--- config.mk ---
export PLATFORM = ihp-sg13g2
export DESIGN_NAME = mux_scan_collector
export DESIGN_NICKNAME = d
export VERILOG_FILES = /design/src/rtl/mux_scan_collector_pkg.sv /design/src/rtl/mux_scan_settle_timer.sv /design/src/rtl/mux_scan_collector.sv
export SDC_FILE = /design/constraint.sdc
export NUM_CORES = 1
export LEC_CHECK = 0
export ABC_AREA = 1
export BUFFER_PORTS_ARGS = -buffer_cell sg13g2_buf_2
export CORE_ASPECT_RATIO = 1.75
export CORE_MARGIN = 24
export CORE_UTILIZATION = 40
export DETAILED_ROUTE_END_ITERATION = 7
export SETUP_SLACK_MARGIN = 0.5
export SLEW_MARGIN = 20
export SYNTH_ARGS = -nofsm -noshare
export SYNTH_HDL_FRONTEND = slang
export SYNTH_SLANG_ARGS = --single-unit
--- constraint.sdc ---
create_clock -name clk -period 1.6 [get_ports clk]
set_clock_uncertainty 0.05 [all_clocks]
set_input_delay 0.32 -clock clk [delete_from_list [all_inputs] [get_ports clk]]
set_output_delay 0.32 -clock clk [all_outputs]
set_load 0.01 [all_outputs]
--- src/rtl/mux_scan_collector_pkg.sv ---
// Shared definitions for the mux scan collector: FSM state encoding and settle-counter width.
package mux_scan_collector_pkg;

    typedef enum logic [1:0] {
        ST_IDLE   = 2'd0,
        ST_SETTLE = 2'd1,
        ST_SAMPLE = 2'd2,
        ST_HOLD   = 2'd3
    } state_t;

    localparam int SETTLE_CNT_W = 4;

endpackage

--- src/rtl/mux_scan_settle_timer.sv ---
// Loadable down-counter; done is high while the count has reached zero.
module mux_scan_settle_timer
    import mux_scan_collector_pkg::*;
(
    input  logic                    clk,
    input  logic                    rst_n,
    input  logic                    load,
    input  logic [SETTLE_CNT_W-1:0] load_val,
    input  logic                    dec,
    output logic                    done
);

    logic [SETTLE_CNT_W-1:0] cnt_q;

    always_ff @(posedge clk or negedge rst_n) begin
        if (!rst_n) begin
            cnt_q <= '0;
        end else if (load) begin
            cnt_q <= load_val;
        end else if (dec && (cnt_q != '0)) begin
            cnt_q <= cnt_q - 1'b1;
        end
    end

    assign done = (cnt_q == '0);

endmodule

--- src/rtl/mux_scan_collector.sv ---
// Scans a single-bit pad mux channel by channel and presents the snapshot on valid/ready.
// Optional MUX_SCAN_PARITY_EN adds parity_o, the XOR of all sampled bits.
module mux_scan_collector
    import mux_scan_collector_pkg::*;
#(
    parameter int WIDTH     = 32,
    parameter int LOG_WIDTH = 5,
    parameter int SETTLE    = 1
) (
    input  logic                 clk,
    input  logic                 rst_n,
    input  logic                 start_i,
    input  logic                 cont_i,
    input  logic                 abort_i,
    output logic [LOG_WIDTH-1:0] sel_o,
    input  logic                 bit_i,
    output logic [WIDTH-1:0]     word_o,
    output logic                 valid_o,
    input  logic                 ready_i,
    output logic                 busy_o,
    output state_t               state_o
`ifdef MUX_SCAN_PARITY_EN
    ,
    output logic                 parity_o
`endif
);

    // Handshake: word_o is transferred in any cycle where valid_o && ready_i; once raised,
    // valid_o and word_o hold until that transfer (or an abort/reset) takes place.

    localparam logic [LOG_WIDTH-1:0] SEL_LAST = LOG_WIDTH'(WIDTH - 1);
    localparam int SETTLE_LOAD_I = (SETTLE == 0) ? 0 : SETTLE - 1;
    localparam logic [SETTLE_CNT_W-1:0] SETTLE_LOAD = SETTLE_CNT_W'(SETTLE_LOAD_I);
    localparam state_t FIRST_ST = (SETTLE == 0) ? ST_SAMPLE : ST_SETTLE;

    state_t               state_q, state_n;
    logic [LOG_WIDTH-1:0] sel_n;
    logic [WIDTH-1:0]     word_n;
    logic                 valid_n;
    logic                 timer_load, timer_dec, timer_done;
`ifdef MUX_SCAN_PARITY_EN
    logic                 par_q, par_n;
`endif

    mux_scan_settle_timer u_settle_timer (
        .clk      (clk),
        .rst_n    (rst_n),
        .load     (timer_load),
        .load_val (SETTLE_LOAD),
        .dec      (timer_dec),
        .done     (timer_done)
    );

    always_comb begin
        state_n    = state_q;
        sel_n      = sel_o;
        word_n     = word_o;
        valid_n    = valid_o;
        timer_load = 1'b0;
        timer_dec  = 1'b0;
`ifdef MUX_SCAN_PARITY_EN
        par_n      = par_q;
`endif
        case (state_q)
            ST_IDLE: begin
                if (start_i) begin
                    sel_n      = '0;
                    word_n     = '0;
                    state_n    = FIRST_ST;
                    timer_load = 1'b1;
`ifdef MUX_SCAN_PARITY_EN
                    par_n      = 1'b0;
`endif
                end
            end
            ST_SETTLE: begin
                if (timer_done) state_n = ST_SAMPLE;
                else            timer_dec = 1'b1;
            end
            ST_SAMPLE: begin
                word_n[sel_o] = bit_i;
`ifdef MUX_SCAN_PARITY_EN
                par_n = par_q ^ bit_i;
`endif
                if (sel_o == SEL_LAST) begin
                    state_n = ST_HOLD;
                    valid_n = 1'b1;
                end else begin
                    sel_n = sel_o + 1'b1;
                    // With no settle time the FSM stays in SAMPLE, one channel per cycle.
                    if (SETTLE != 0) begin
                        state_n    = ST_SETTLE;
                        timer_load = 1'b1;
                    end
                end
            end
            ST_HOLD: begin
                if (valid_o && ready_i) begin
                    valid_n = 1'b0;
                    if (cont_i) begin
                        sel_n      = '0;
                        word_n     = '0;
                        state_n    = FIRST_ST;
                        timer_load = 1'b1;
`ifdef MUX_SCAN_PARITY_EN
                        par_n      = 1'b0;
`endif
                    end else begin
                        state_n = ST_IDLE;
                    end
                end
            end
            default: state_n = ST_IDLE;
        endcase

        // Abort overrides everything, including a continuous restart; word_o keeps its value.
        if (abort_i) begin
            state_n    = ST_IDLE;
            valid_n    = 1'b0;
            sel_n      = '0;
            word_n     = word_o;
            timer_load = 1'b0;
            timer_dec  = 1'b0;
        end
    end

    always_ff @(posedge clk or negedge rst_n) begin
        if (!rst_n) begin
            state_q <= ST_IDLE;
            sel_o   <= '0;
            word_o  <= '0;
            valid_o <= 1'b0;
            busy_o  <= 1'b0;
`ifdef MUX_SCAN_PARITY_EN
            par_q   <= 1'b0;
`endif
        end else begin
            state_q <= state_n;
            sel_o   <= sel_n;
            word_o  <= word_n;
            valid_o <= valid_n;
            busy_o  <= (state_n != ST_IDLE);
`ifdef MUX_SCAN_PARITY_EN
            par_q   <= par_n;
`endif
        end
    end

    assign state_o = state_q;
`ifdef MUX_SCAN_PARITY_EN
    assign parity_o = par_q;
`endif

endmodule

==> Word level (Yosys, flattened, before mapping) <==
Cells that the tools add are included.
{ "classes": {"n_addsub": 2, "n_mul": 0, "div_mod_pow": 0, "order_cmp": 2, "n_eq_ne": 12, "n_shift": 0, "muxes": 35, "bitwise": 1, "reduce_logical": 14} }
{ "ops": {"columns": ["cell", "count"], "rows": [
  ["$mux 32", 3],
  ["$pmux 32 s3", 1],
  ["$bwmux 32", 1],
  ["$mux 5", 5],
  ["$ne 3x3->1 const B", 5],
  ["$pmux 5 s3", 1],
  ["$mux 1", 13],
  ["$mux 2", 5],
  ["$reduce_and 5->1", 2],
  ["$mux 4", 2],
  ["$pmux 2 s4", 1],
  ["$reduce_bool 4->1", 2],
  ["$lt 5x6->1 const B", 1],
  ["$ne 2x2->1 const B", 3],
  ["$reduce_bool 3->1", 2],
  ["$add 5x1->5 const B", 1],
  ["$demux 1 s5", 1],
  ["$eq 5x5->1 const B", 1],
  ["$ge 5x1->1 const B", 1],
  ["$eq 2x2->1 const B", 2],
  ["$logic_not 4->1", 1],
  ["$reduce_bool 2->1", 2],
  ["$sub 4x1->4 const B", 1],
  ["$logic_and 1x1->1", 3],
  ["6 further kinds", 6]
]} }
{ "totals": {"ff_bits": 45, "latchBits": 0, "ram_bits": 0, "mem_bits_ro": 0, "in_bits": 7, "output_inout_bits": 41, "wordCells": 72, "memories": 0} }

==> Depth between registers and ports, before layout <==
Gate-level depths: netlist (run 1).
{ "logic_depth": {"depth_word": 7, "ltp_mapped": 9, "ltp_nobuf": 8} }

==> Cells and area by module <==
Synthesis (run 1) repeated with hierarchy kept, for this count alone.
{ "hier_totals": {"cells_unflattened": 378, "hier_area_um2": 4926.1} }
{ "modules_own_cells": {"columns": ["module", "n_inst", "cells_each", "area_per_inst_um2", "seq_area_each_um2"], "rows": [
  ["mux_scan_collector", 1, 340, 4461.6, 2008.5],
  ["mux_scan_settle_timer", 1, 38, 464.5, 196.0]
]} }

==> Worst setup path after synthesis (run 1) <==
Ideal clock, no wire load.
{ "synth_timing": {"path_kind": "input to register", "from": "input ready_i", "to": "register word_o[3]", "setup_ns": 0.117, "t_arrival_ns": 0.987, "required_ns": 1.433, "slack_ns": 0.446, "stages": 8, "path_buffers": 2, "path_cell_list": "nand2_2 > nor2_2 > o21ai_1 > buf_4 > nor3_2 > buf_8 > nand2_2 > nand2_1"} }
{ "synth_via": {"elab_chain_cells": 3} }
{ "synth_rtl": {"columns": ["item", "line_no", "source"], "rows": [
  ["from (decl)", "mux_scan_collector.sv:19", "input logic ready_i,"],
  ["$logic_and 1x1->1", "mux_scan_collector.sv:98", "if (valid_o && ready_i) begin"],
  ["$ne 2x2->1 (no line)", null, null],
  ["$reduce_and 5->1 (no line)", null, null],
  ["to (signal assigned)", "mux_scan_collector.sv:140", "word_o <= word_n;"],
  ["to (decl)", "mux_scan_collector.sv:17", "output logic [WIDTH-1:0] word_o,"]
]} }
Every way passes these cells.
A chain may end at the register's enable or synchronous reset.

==> Worst setup path in the final report (run 1) <==
{ "layout_timing": {"from": "register state_q[1], in the netlist state_o[1]", "to": "register word_o[30]"} }
{ "layout_via": {"elab_chain_cells": 3, "word_cells_on_any_way": 9, "cone_classes": "eq/ne (5); mux (1); reduce/logical (3)"} }
{ "layout_rtl": {"columns": ["item", "line_no", "source"], "rows": [
  ["from (decl)", "mux_scan_collector.sv:36", "state_t state_q, state_n;"],
  ["from (signal assigned)", "mux_scan_collector.sv:138", "state_q <= state_n;"],
  ["$eq 2x2->1 / $logic_not 2->1 (equally long branches)", "mux_scan_collector.sv:64", "case (state_q)"],
  ["$ne 2x2->1 (no line) / $reduce_bool 3->1 (equally long branches)", null, null],
  ["$reduce_and 5->1 (no line)", null, null]
]} }
Parallel ways exist; a longest one is shown, timed or not.

==> qor.yml, run 1 <==
wl_per_cell_um: 22.1
crit_type: "reg2reg"
hp-class: "in2reg"
min_period_over_period: 0.669
power_mw: 2.64
finalSetupTns_ns: 0
n_antenna_cell: 0
max_slew_margin: 0.913
highest_layer: "Metal4"
detail-route-antenna-nets: 0
die_x_um: 129
clk_path_buf_depth: 2
power_per_cell_area_nw_per_um2: 466
wl_metal4_um: 487
htreeDepth: 3
hold_viol: 0
ys_seq_area_frac: 0.481
final_max_slew_viol_count: 0
syn2layout_area_growth_pct: 23.4
cts_root_buffer: "buf_4"
routabilityCongestion: 0.466
grt_usage: 0.0549
dr.pass1.iters: 4
cp.arrival_ns: 1.13
routed_wl_um: 9560
worstSetupEndpointType: "register"
start_util: 0.418
layout.nets: 439
crit_required_ns: 1.66
drc: 0
grt_antenna_before_repair: 0
final_cell_count_no_fill: 433
grt_overflow: 0
fillers: 698
chipHeight_um: 190
routed-wl-metal3_um: 3310
core_area_sq_um: 11000
synth_nets: 343
layout_common_cells: "nand2_1, buf_2, nor2_1, o21ai_1, inv_1"
drtIter0Drc: 157
vias: 2309
clkSinkCount: 45
drt-metal2-wl_um: 5770
layout_commonest_cell: "nand2_1"
fanout_violations: 0
peakVddDrop_mv: 4.03
grt_pass1_vias: 2230
ys_warn_count: 1
synth_cell_types: 21
tap_cells: 0
avgSynthCellArea_sq_um: 13.6
cts_made_buffers: 9
vias_per_cell: 5.33
clock_latency_ns: 0.23
port_buffers: 47
io_pins: 48
grt_first_pass_wirelength_um: 14600
period_needed_ns: 1.07
die_area_sq_um: 24400
synth-seq-cells: 45
status: "completed"
clkTransAtPathRegs_ns: 0.05
rows: 36
startpoint_type: "register"
cap_violations: 0
fmax_mhz: 935
worstMarginPinSlew_ns: 0.217
setup_viol_count_final: 0
netlist_instances: 336
worstPathMaxFanout: 7
p_leak_nw: 351
placedCellCount: 399
drive_gt1_frac: 0.333
synthFlopType: "dfrbpq_1"
hold_buffers: 0
rsz0062_at_grt: "true"
grt_max_degree: 9
hpwlAfterDp_um: 7480
cts_tree: "done"
syn-cell-area_sq_um: 4580
## cell families (layout without fill, tap and decap cells)
group / after synthesis / after routing / share of synthesized area
buffers and inverters: 53 / 150 / 0.0816
AO/OA/AOI/OAI: 44 / 44 / 0.0871
flip-flops: 45 / 45 / 0.481
AND/OR/NAND/NOR: 191 / 191 / 0.341
XOR/XNOR: 3 / 3 / 0.00950
## report_power, final
| group | switching, mW | internal, mW |
|---|---|---|
| registers | 0.0363 | 1.62 |
| clock network | 0.240 | 0.212 |
| logic | 0.290 | 0.239 |
| total | 0.567 | 2.07 |
## per-layer routing
layer,up-vias,track usage
Metal5,-,0
Metal4,0,0
Metal3,70,0.0692
Metal2,979,0.159
Metal1,1260,-
## critical path: stages, from the launching register on
cell and delay, ns:
dfrbpq_2 0.22, nand2_2 0.04, nor2_2 0.03, o21ai_1 0.14, buf_4 0.16, buf_4 0.12, buf_8 0.08, o21ai_1 0.07
nand2_1 0.04
## layout make-up
type	count	area, sq um	area share
Multi-Input combinational cell	238	2050	0.363
Clock inverter	3	16.3	0.00289
Timing Repair Buffer	96	992	0.176
Sequential cell	45	2220	0.392
Clock buffer	9	131	0.0231
Inverter	42	243	0.0430
## cells in the mapped netlist, types with 3 or more instances
cell / count / share of area
nand2b_1: 3 / 0.0059
o21ai_1: 40 / 0.079
nand2_2: 31 / 0.074
a21oi_1: 4 / 0.0079
dfrbpq_1: 45 / 0.48
nand3_1: 4 / 0.0079
buf_8: 3 / 0.015
nor3_2: 3 / 0.011
buf_1: 6 / 0.0095
nand2_1: 86 / 0.14
inv_1: 38 / 0.045
inv_2: 4 / 0.0063
xnor2_1: 3 / 0.0095
nor2_2: 3 / 0.0071
nor2_1: 55 / 0.087
nor3_1: 3 / 0.0059
## path summary, 6_finish.rpt
path / from / end / slack, ns / depth (start not counted)
max: state_o[1]$_DFF_PN0_ / word_o[30]$_DFFE_PN0P_ / 0.53 / 8
min: abort_i / valid_o$_DFFE_PN0P_ / 0.21 / 2
max reg2reg: state_o[1]$_DFF_PN0_ / word_o[30]$_DFFE_PN0P_ / 0.53 / 8
min reg2reg: u_settle_timer.cnt_q[3]$_DFFE_PN0P_ / u_settle_timer.cnt_q[3]$_DFFE_PN0P_ / 0.24 / 2
max in group asynchronous: rst_n / word_o[6]$_DFFE_PN0P_ / 0.85 / 3
min in group asynchronous: rst_n / sel_o[0]$_DFFE_PN0P_ / 0.28 / 1
## sequential cells by signal, indices dropped and copies added (netlist names)
name,cells
word_o,32
state_o,2
valid_o,1
sel_o,5
u_settle_timer.cnt_q,4
busy_o,1
## per-stage QoR
step                      hold slack [ns]  setup WS, ns  utilization  cell area (sq um)
after floorplan                     0.216         0.446            -               4580
after global placement              0.230         0.203        0.466               5110
after detailed placement            0.233         0.170        0.466               5110
after CTS                           0.191         0.487        0.489               5360
after global routing                0.188         0.429        0.515               5650
final                               0.206         0.530        0.515               5650
## timing repair
action                     in CTS  in global routing
hold endpoints to repair        0                  0
resized for setup              24                 28
cloned                          0                  0
pin swaps                       2                 13
setup endpoints to repair      45                 44
setup buffers                   3                 19
(Power assumes the default switching activity.)
==> run 2, diff against run 1 <==
==> constraint.sdc (replaced) <==
create_clock -name clk -period 0.98 [get_ports clk]
set_clock_uncertainty 0.05 [all_clocks]
set_input_delay 0.196 -clock clk [delete_from_list [all_inputs] [get_ports clk]]
set_output_delay 0.196 -clock clk [all_outputs]
set_load 0.01 [all_outputs]
==> qor.yml, run 2 (synthesis results as in run 1) <==
clk_path_buf_depth: 2  # unchanged
n_antenna_cell: 0  # unchanged
largest_register: "word_o"  # unchanged
power.switching_mw: 1.02  # was 567 uW
timing.rr.end: "word_o[26]$_DFFE_PN0P_"  # was word_o[30]$_DFFE_PN0P_
wl_per_cell_um: 19.5  # was 22.1 um
grt_pass1_vias: 2491  # was 2230
worstMarginPinSlew_ns: 0.176  # was 0.217 ns
path_buf_inv: 3  # unchanged
hold_viol: 0  # unchanged
postPlaceCellArea_sq_um: 5740  # was 5110 sq um
hold_buffers: 0  # unchanged
pwr-share-comb: 0.233  # was 0.201
largestRegisters: "word_o x32, sel_o x5, u_settle_timer.cnt_q x4"  # unchanged
cp_cell_sequence: "inv_2, a21oi_2, o21ai_1, nor3_2, buf_8, buf_1, nand2_2, nand2_1"  # was nand2_2, nor2_2, o21ai_1, buf_4, buf_4, buf_8, o21ai_1, nand2_1
layout_commonest_cell: "buf_1"  # was nand2_1
final_cell_count_no_fill: 535  # was 433
grt_overflow: 0  # unchanged
start_util: 0.418  # unchanged
finalSetupTns_ns: -1.85  # was 0 ns
die_area_sq_um: 24400  # unchanged
dr.pass1.iters: 4  # unchanged
cap_violations: 0  # unchanged
layout_setup_ws_ns: -0.0639  # was 0.530 ns
fanout_violations: 0  # unchanged
rsz0062_at_grt: "true"  # unchanged
drive_gt1_frac: 0.342  # was 0.333
stdcell_area_sq_um: 6990  # was 5650 sq um
startpoint_type: "register"  # unchanged
worstPathMaxFanout: 8  # was 7
r2r_start: "state_o[1]$_DFF_PN0_"  # unchanged
peakVddDrop_mv: 7.31  # was 4.03 mV
clkTransAtPathRegs_ns: 0.05  # about the same
detail-route-antenna-nets: 0  # unchanged
reg2reg_depth: 8  # unchanged
worstSetupEndpointType: "register"  # unchanged
critical_path.top_delay_family: "buffers and inverters"  # unchanged
final_core_util: 0.637  # was 0.515
port_buffers: 47  # unchanged
drc: 0  # unchanged
path_depth: 8  # unchanged
grt_usage: 0.0612  # was 0.0549
routabilityCongestion: 0.470  # was 0.466
placedCellCount: 459  # was 399
place_worst_setup_slack_ns: -0.232  # was 0.170 ns
sw_frac_of_total: 0.223  # was 0.215
max_slew_margin: 0.930  # was 0.913
vias: 2618  # was 2309
io_pins: 48  # unchanged
critPathSlowestCell: "dfrbpq_2"  # unchanged
clkPwrFrac: 0.177  # was 0.172
routed_wl_um: 10400  # was 9560 um
cp.arrival_ns: 1.11  # was 1.13 ns
clkSinkCount: 45  # unchanged
fmax_mhz: 958  # was 935 MHz
status: "finished with violations"  # was completed
cts_tree: "done"  # unchanged
grt_first_pass_wirelength_um: 16200  # was 14600 um
seqPwrFrac: 0.590  # was 0.627
syn2layout_area_growth_pct: 52.5  # was 23.4%
max_stage_delay_ns: 0.22  # about the same
hpwlAfterDp_um: 7910  # was 7480 um
htreeDepth: 3  # unchanged
drtIter0Drc: 172  # was 157
crit_required_ns: 1.05  # was 1.66 ns
critical_path.startpoint: "state_o[1]$_DFF_PN0_"  # unchanged
core_area_sq_um: 11000  # unchanged
clock_latency_ns: 0.24  # was 0.23 ns
worstHoldStart: "abort_i"  # unchanged
cts_root_buffer: "buf_4"  # unchanged
internal-power_mw: 3.56  # was 2.07 mW
violations: "setup timing"
power_per_cell_area_nw_per_um2: 655  # was 466 nW/um^2
grt_max_degree: 9  # unchanged
layout_common_cells: "buf_1, nand2_1, nor2_1, buf_2, nand2_2"  # was nand2_1, buf_2, nor2_1, o21ai_1, inv_1
die_x_um: 129  # unchanged
layout.nets: 538  # was 439
grt_antenna_before_repair: 0  # unchanged
rows: 36  # unchanged
crit_type: "reg2reg"  # unchanged
setup_viol_count_final: 39  # was 0
final_max_slew_viol_count: 0  # unchanged
p_leak_nw: 309  # was 351 nW
period_needed_ns: 1.04  # was 1.07 ns
reg2reg_slack_ns: -0.06  # was 0.53 ns
tap_cells: 0  # unchanged
min_period_over_period: 1.07  # was 0.669
endpoint: "word_o[26]$_DFFE_PN0P_"  # was word_o[30]$_DFFE_PN0P_
cts_made_buffers: 9  # unchanged
hp-class: "in2reg"  # unchanged
vias_per_cell: 4.89  # was 5.33
largest_reg_flops: 32  # unchanged
chipHeight_um: 190  # unchanged
run 2: cell count changes in the layout (fill, tap and decap cells not counted), sizes merged:
cell / before / now
buf: 105 / 207
run 2: cell type report:
class | count | area [sq um]
fill | 556 | 3980
clock inverter | 3 | 16.3
multi-input combinational | 238 | 2100
sequential | 45 | 2240
timing repair buffer | 195 | 2240
inverter | 42 | 247
clock buffer | 12 | 152
run 2: what timing repair did:
action                                 4_1_cts  5_1_grt
endpoints found under the hold margin        0        0
pin swaps                                   22        7
gates resized for setup                     60       20
setup endpoints to repair                  103       86
setup buffers                               46       15
run 2: how the worst min path moves through the flow:
stage,to,slack (ns),depth (start not counted)
final,valid_o$_DFFE_PN0P_,0.19,3
after global routing,valid_o$_DFFE_PN0P_,0.15,3
after CTS,valid_o$_DFFE_PN0P_,0.16,3
after detailed placement,u_settle_timer.cnt_q[3]$_DFFE_PN0P_,0.23,2
after global placement,u_settle_timer.cnt_q[2]$_DFFE_PN0P_,0.23,2
after floorplan,valid_o$_DFFE_PN0P_,0.20,1
run 2: routing by layer:
metal   part of all wire  track usage  routed length (um)  up-vias
Metal1                 -            -                   -     1463
Metal2              0.64        0.185                6670     1102
Metal3              0.33       0.0716                3420       53
Metal4             0.033            0                 340        0
Metal5                 0            0                   0        -
run 2: worst min-delay path: stages:
cell,delay (ns)
buf_2,0.06
buf_1,0.13
a21oi_2,0.05
run 2: power by group through the flow:
stage / sequential [mW] / clock, mW / combinational (mW)
finish: 2.70 / 0.809 / 1.07
global route: 2.71 / 0.923 / 1.17
CTS: 2.70 / 0.834 / 1.03
detailed placement: 2.72 / 0 / 0.828
global placement: 2.72 / 0 / 0.807
floorplan: 2.73 / 0 / 0.491
run 2: per-stage QoR:
stage	hold WS [ns]	power [mW]
after floorplan	0.199	3.22
after global placement	0.226	3.53
after detailed placement	0.230	3.55
after CTS	0.160	4.56
after global routing	0.151	4.80
final	0.188	4.58
==> run 3, diff against run 2 <==
--- a/config.mk
+++ b/config.mk
@@ -9,7 +9,7 @@
 export BUFFER_PORTS_ARGS = -buffer_cell sg13g2_buf_2
 export CORE_ASPECT_RATIO = 1.75
 export CORE_MARGIN = 24
-export CORE_UTILIZATION = 40
+export CORE_UTILIZATION = 41
 export DETAILED_ROUTE_END_ITERATION = 7
 export SETUP_SLACK_MARGIN = 0.5
 export SLEW_MARGIN = 20
==> constraint.sdc (replaced) <==
create_clock -name clk -period 1.4 [get_ports clk]
set_clock_uncertainty 0.05 [all_clocks]
set_input_delay 0.28 -clock clk [delete_from_list [all_inputs] [get_ports clk]]
set_output_delay 0.28 -clock clk [all_outputs]
set_load 0.01 [all_outputs]
==> qor.yml, run 3 (synthesis results as in run 1) <==
wl_per_cell_um: 21.8  # was 19.5 um
cp_cell_sequence: "inv_2, nor2_2, inv_4, nor3_2, buf_8, buf_16, nand2_1, nand2_1"  # was inv_2, a21oi_2, o21ai_1, nor3_2, buf_8, buf_1, nand2_2, nand2_1
dr.pass1.iters: 4  # unchanged
die_x_um: 128  # was 129 um
status: "completed"  # was finished with violations
critPathSlowestCell: "dfrbpq_2"  # unchanged
hp-class: "in2reg"  # unchanged
vias: 2358  # was 2618
htreeDepth: 3  # unchanged
fillers: 641  # was 556
hold_buffers: 0  # unchanged
reg2reg_depth: 8  # unchanged
layout.nets: 448  # was 538
worstHoldStart: "abort_i"  # unchanged
n_antenna_cell: 0  # unchanged
syn2layout_area_growth_pct: 31.3  # was 52.5%
grt_usage: 0.0572  # was 0.0612
clkSinkCount: 45  # unchanged
rows: 36  # unchanged
path_buf_inv: 4  # was 3
crit_required_ns: 1.46  # was 1.05 ns
grt_max_degree: 9  # unchanged
clkTransAtPathRegs_ns: 0.05  # about the same
critPathMostFrequentCell: "nand2_1"
crit_type: "reg2reg"  # unchanged
startpoint_type: "register"  # unchanged
max_stage_delay_ns: 0.21  # was 0.22 ns
setup_viol_count_final: 0  # was 39
largest_register: "word_o"  # unchanged
grt_pass1_vias: 2306  # was 2491
min_period_over_period: 0.721  # was 1.07
p_leak_nw: 337  # was 309 nW
clock_latency_ns: 0.23  # was 0.24 ns
cts_root_buffer: "buf_4"  # unchanged
drc: 0  # unchanged
whs_path_depth: 2  # was 3
core_area_sq_um: 10800  # was 11000 sq um
largestRegisters: "word_o x32, sel_o x5, u_settle_timer.cnt_q x4"  # unchanged
layout_common_cells: "nand2_1, buf_2, nand2_2, nor2_1, o21ai_1"  # was buf_1, nand2_1, nor2_1, buf_2, nand2_2
grt_overflow: 0  # unchanged
port_buffers: 47  # unchanged
routabilityCongestion: 0.458  # was 0.470
final_core_util: 0.555  # was 0.637
tap_cells: 0  # unchanged
path_depth: 8  # unchanged
layout_commonest_cell: "nand2_1"  # was buf_1
max_slew_margin: 0.908  # was 0.930
fmax_mhz: 991  # was 958 MHz
worstMarginPinSlew_ns: 0.230  # was 0.176 ns
cts_made_buffers: 9  # unchanged
critical_path.top_delay_family: "buffers and inverters"  # unchanged
vias_per_cell: 5.29  # was 4.89
hpwlAfterDp_um: 7320  # was 7910 um
cap_violations: 0  # unchanged
finalSetupTns_ns: 0  # was -1.85 ns
rsz0062_at_grt: "true"  # unchanged
fanout_violations: 0  # unchanged
hold_viol: 0  # unchanged
place_worst_setup_slack_ns: 0.162  # was -0.232 ns
grt_first_pass_wirelength_um: 15200  # was 16200 um
power_mw: 3.10  # was 4.58 mW
cp.arrival_ns: 1.07  # was 1.11 ns
largest_reg_flops: 32  # unchanged
detail-route-antenna-nets: 0  # unchanged
routed_wl_um: 9710  # was 10400 um
clk_path_buf_depth: 2  # unchanged
grt_antenna_before_repair: 0  # unchanged
worstPathMaxFanout: 8  # unchanged
start_util: 0.423  # was 0.418
io_pins: 48  # unchanged
period_needed_ns: 1.01  # was 1.04 ns
chipHeight_um: 188  # was 190 um
drtIter0Drc: 173  # was 172
final_max_slew_viol_count: 0  # unchanged
layout_setup_ws_ns: 0.391  # was -0.0639 ns
die_area_sq_um: 24000  # was 24400 sq um
cts_tree: "done"  # unchanged
power_per_cell_area_nw_per_um2: 515  # was 655 nW/um^2
worstSetupEndpointType: "register"  # unchanged
peakVddDrop_mv: 9.14  # was 7.31 mV
critical_path.startpoint: "state_o[1]$_DFF_PN0_"  # unchanged
r2r_start: "state_o[1]$_DFF_PN0_"  # unchanged
drive_gt1_frac: 0.433  # was 0.342
[run 3: cell types whose count changed in the layout (fill, tap and decap cells not counted), sizes merged]
cell | before | now
buf | 207 | 118
[run 3: power by group]
part	switching, mW	internal, mW
Combinational	0.357	0.282
Clock	0.292	0.275
Sequential	0.0404	1.85
Total	0.690	2.41
[run 3: path summary, 6_finish.rpt]
kind	endpoint	slack, ns
worst max-delay path	word_o[24]$_DFFE_PN0P_	0.39
worst min-delay path	valid_o$_DFFE_PN0P_	0.18
worst max register to register	word_o[24]$_DFFE_PN0P_	0.39
worst min register to register	word_o[5]$_DFFE_PN0P_	0.24
max in group asynchronous	word_o[23]$_DFFE_PN0P_	0.68
min in group asynchronous	state_o[0]$_DFF_PN0_	0.24
[run 3: cell type report]
class	count	area, sq um	share of cell area
sequential	45	2240	0.373
multi-input combinational	238	2140	0.356
timing repair buffer	105	1200	0.199
inverter	42	258	0.0428
clock buffer	13	160	0.0265
clock inverter	3	16.3	0.00271
[run 3: what timing repair did]
action / CTS / global route
setup endpoints to repair: 52 / 68
setup buffers: 20 / 10
resized for setup: 52 / 48
pin swaps: 10 / 13
[run 3: per-stage QoR]
step | hold slack [ns] | cell area [sq um] | cells
floorplan | 0.216 | 4620 | 336
global placement | 0.230 | 5150 | 400
detailed placement | 0.233 | 5150 | 400
CTS | 0.168 | 5730 | 436
global route | 0.157 | 6020 | 446
finish | 0.177 | 6020 | 446
[run 3: layer usage]
metal | vias up | track usage | wire (um)
Metal2 | 1036 | 0.166 | 6050
Metal3 | 40 | 0.0720 | 3390
Metal1 | 1282 | - | -
Metal4 | 0 | 0 | 263
Metal5 | - | 0 | 0
[run 3: worst register-to-register path, delay by kind of cell, from the launching register on]
family | cells | stage delay (ns)
buffers and inverters | 4 | 0.33
and+or+nand+nor | 4 | 0.30
DFF | 1 | 0.21
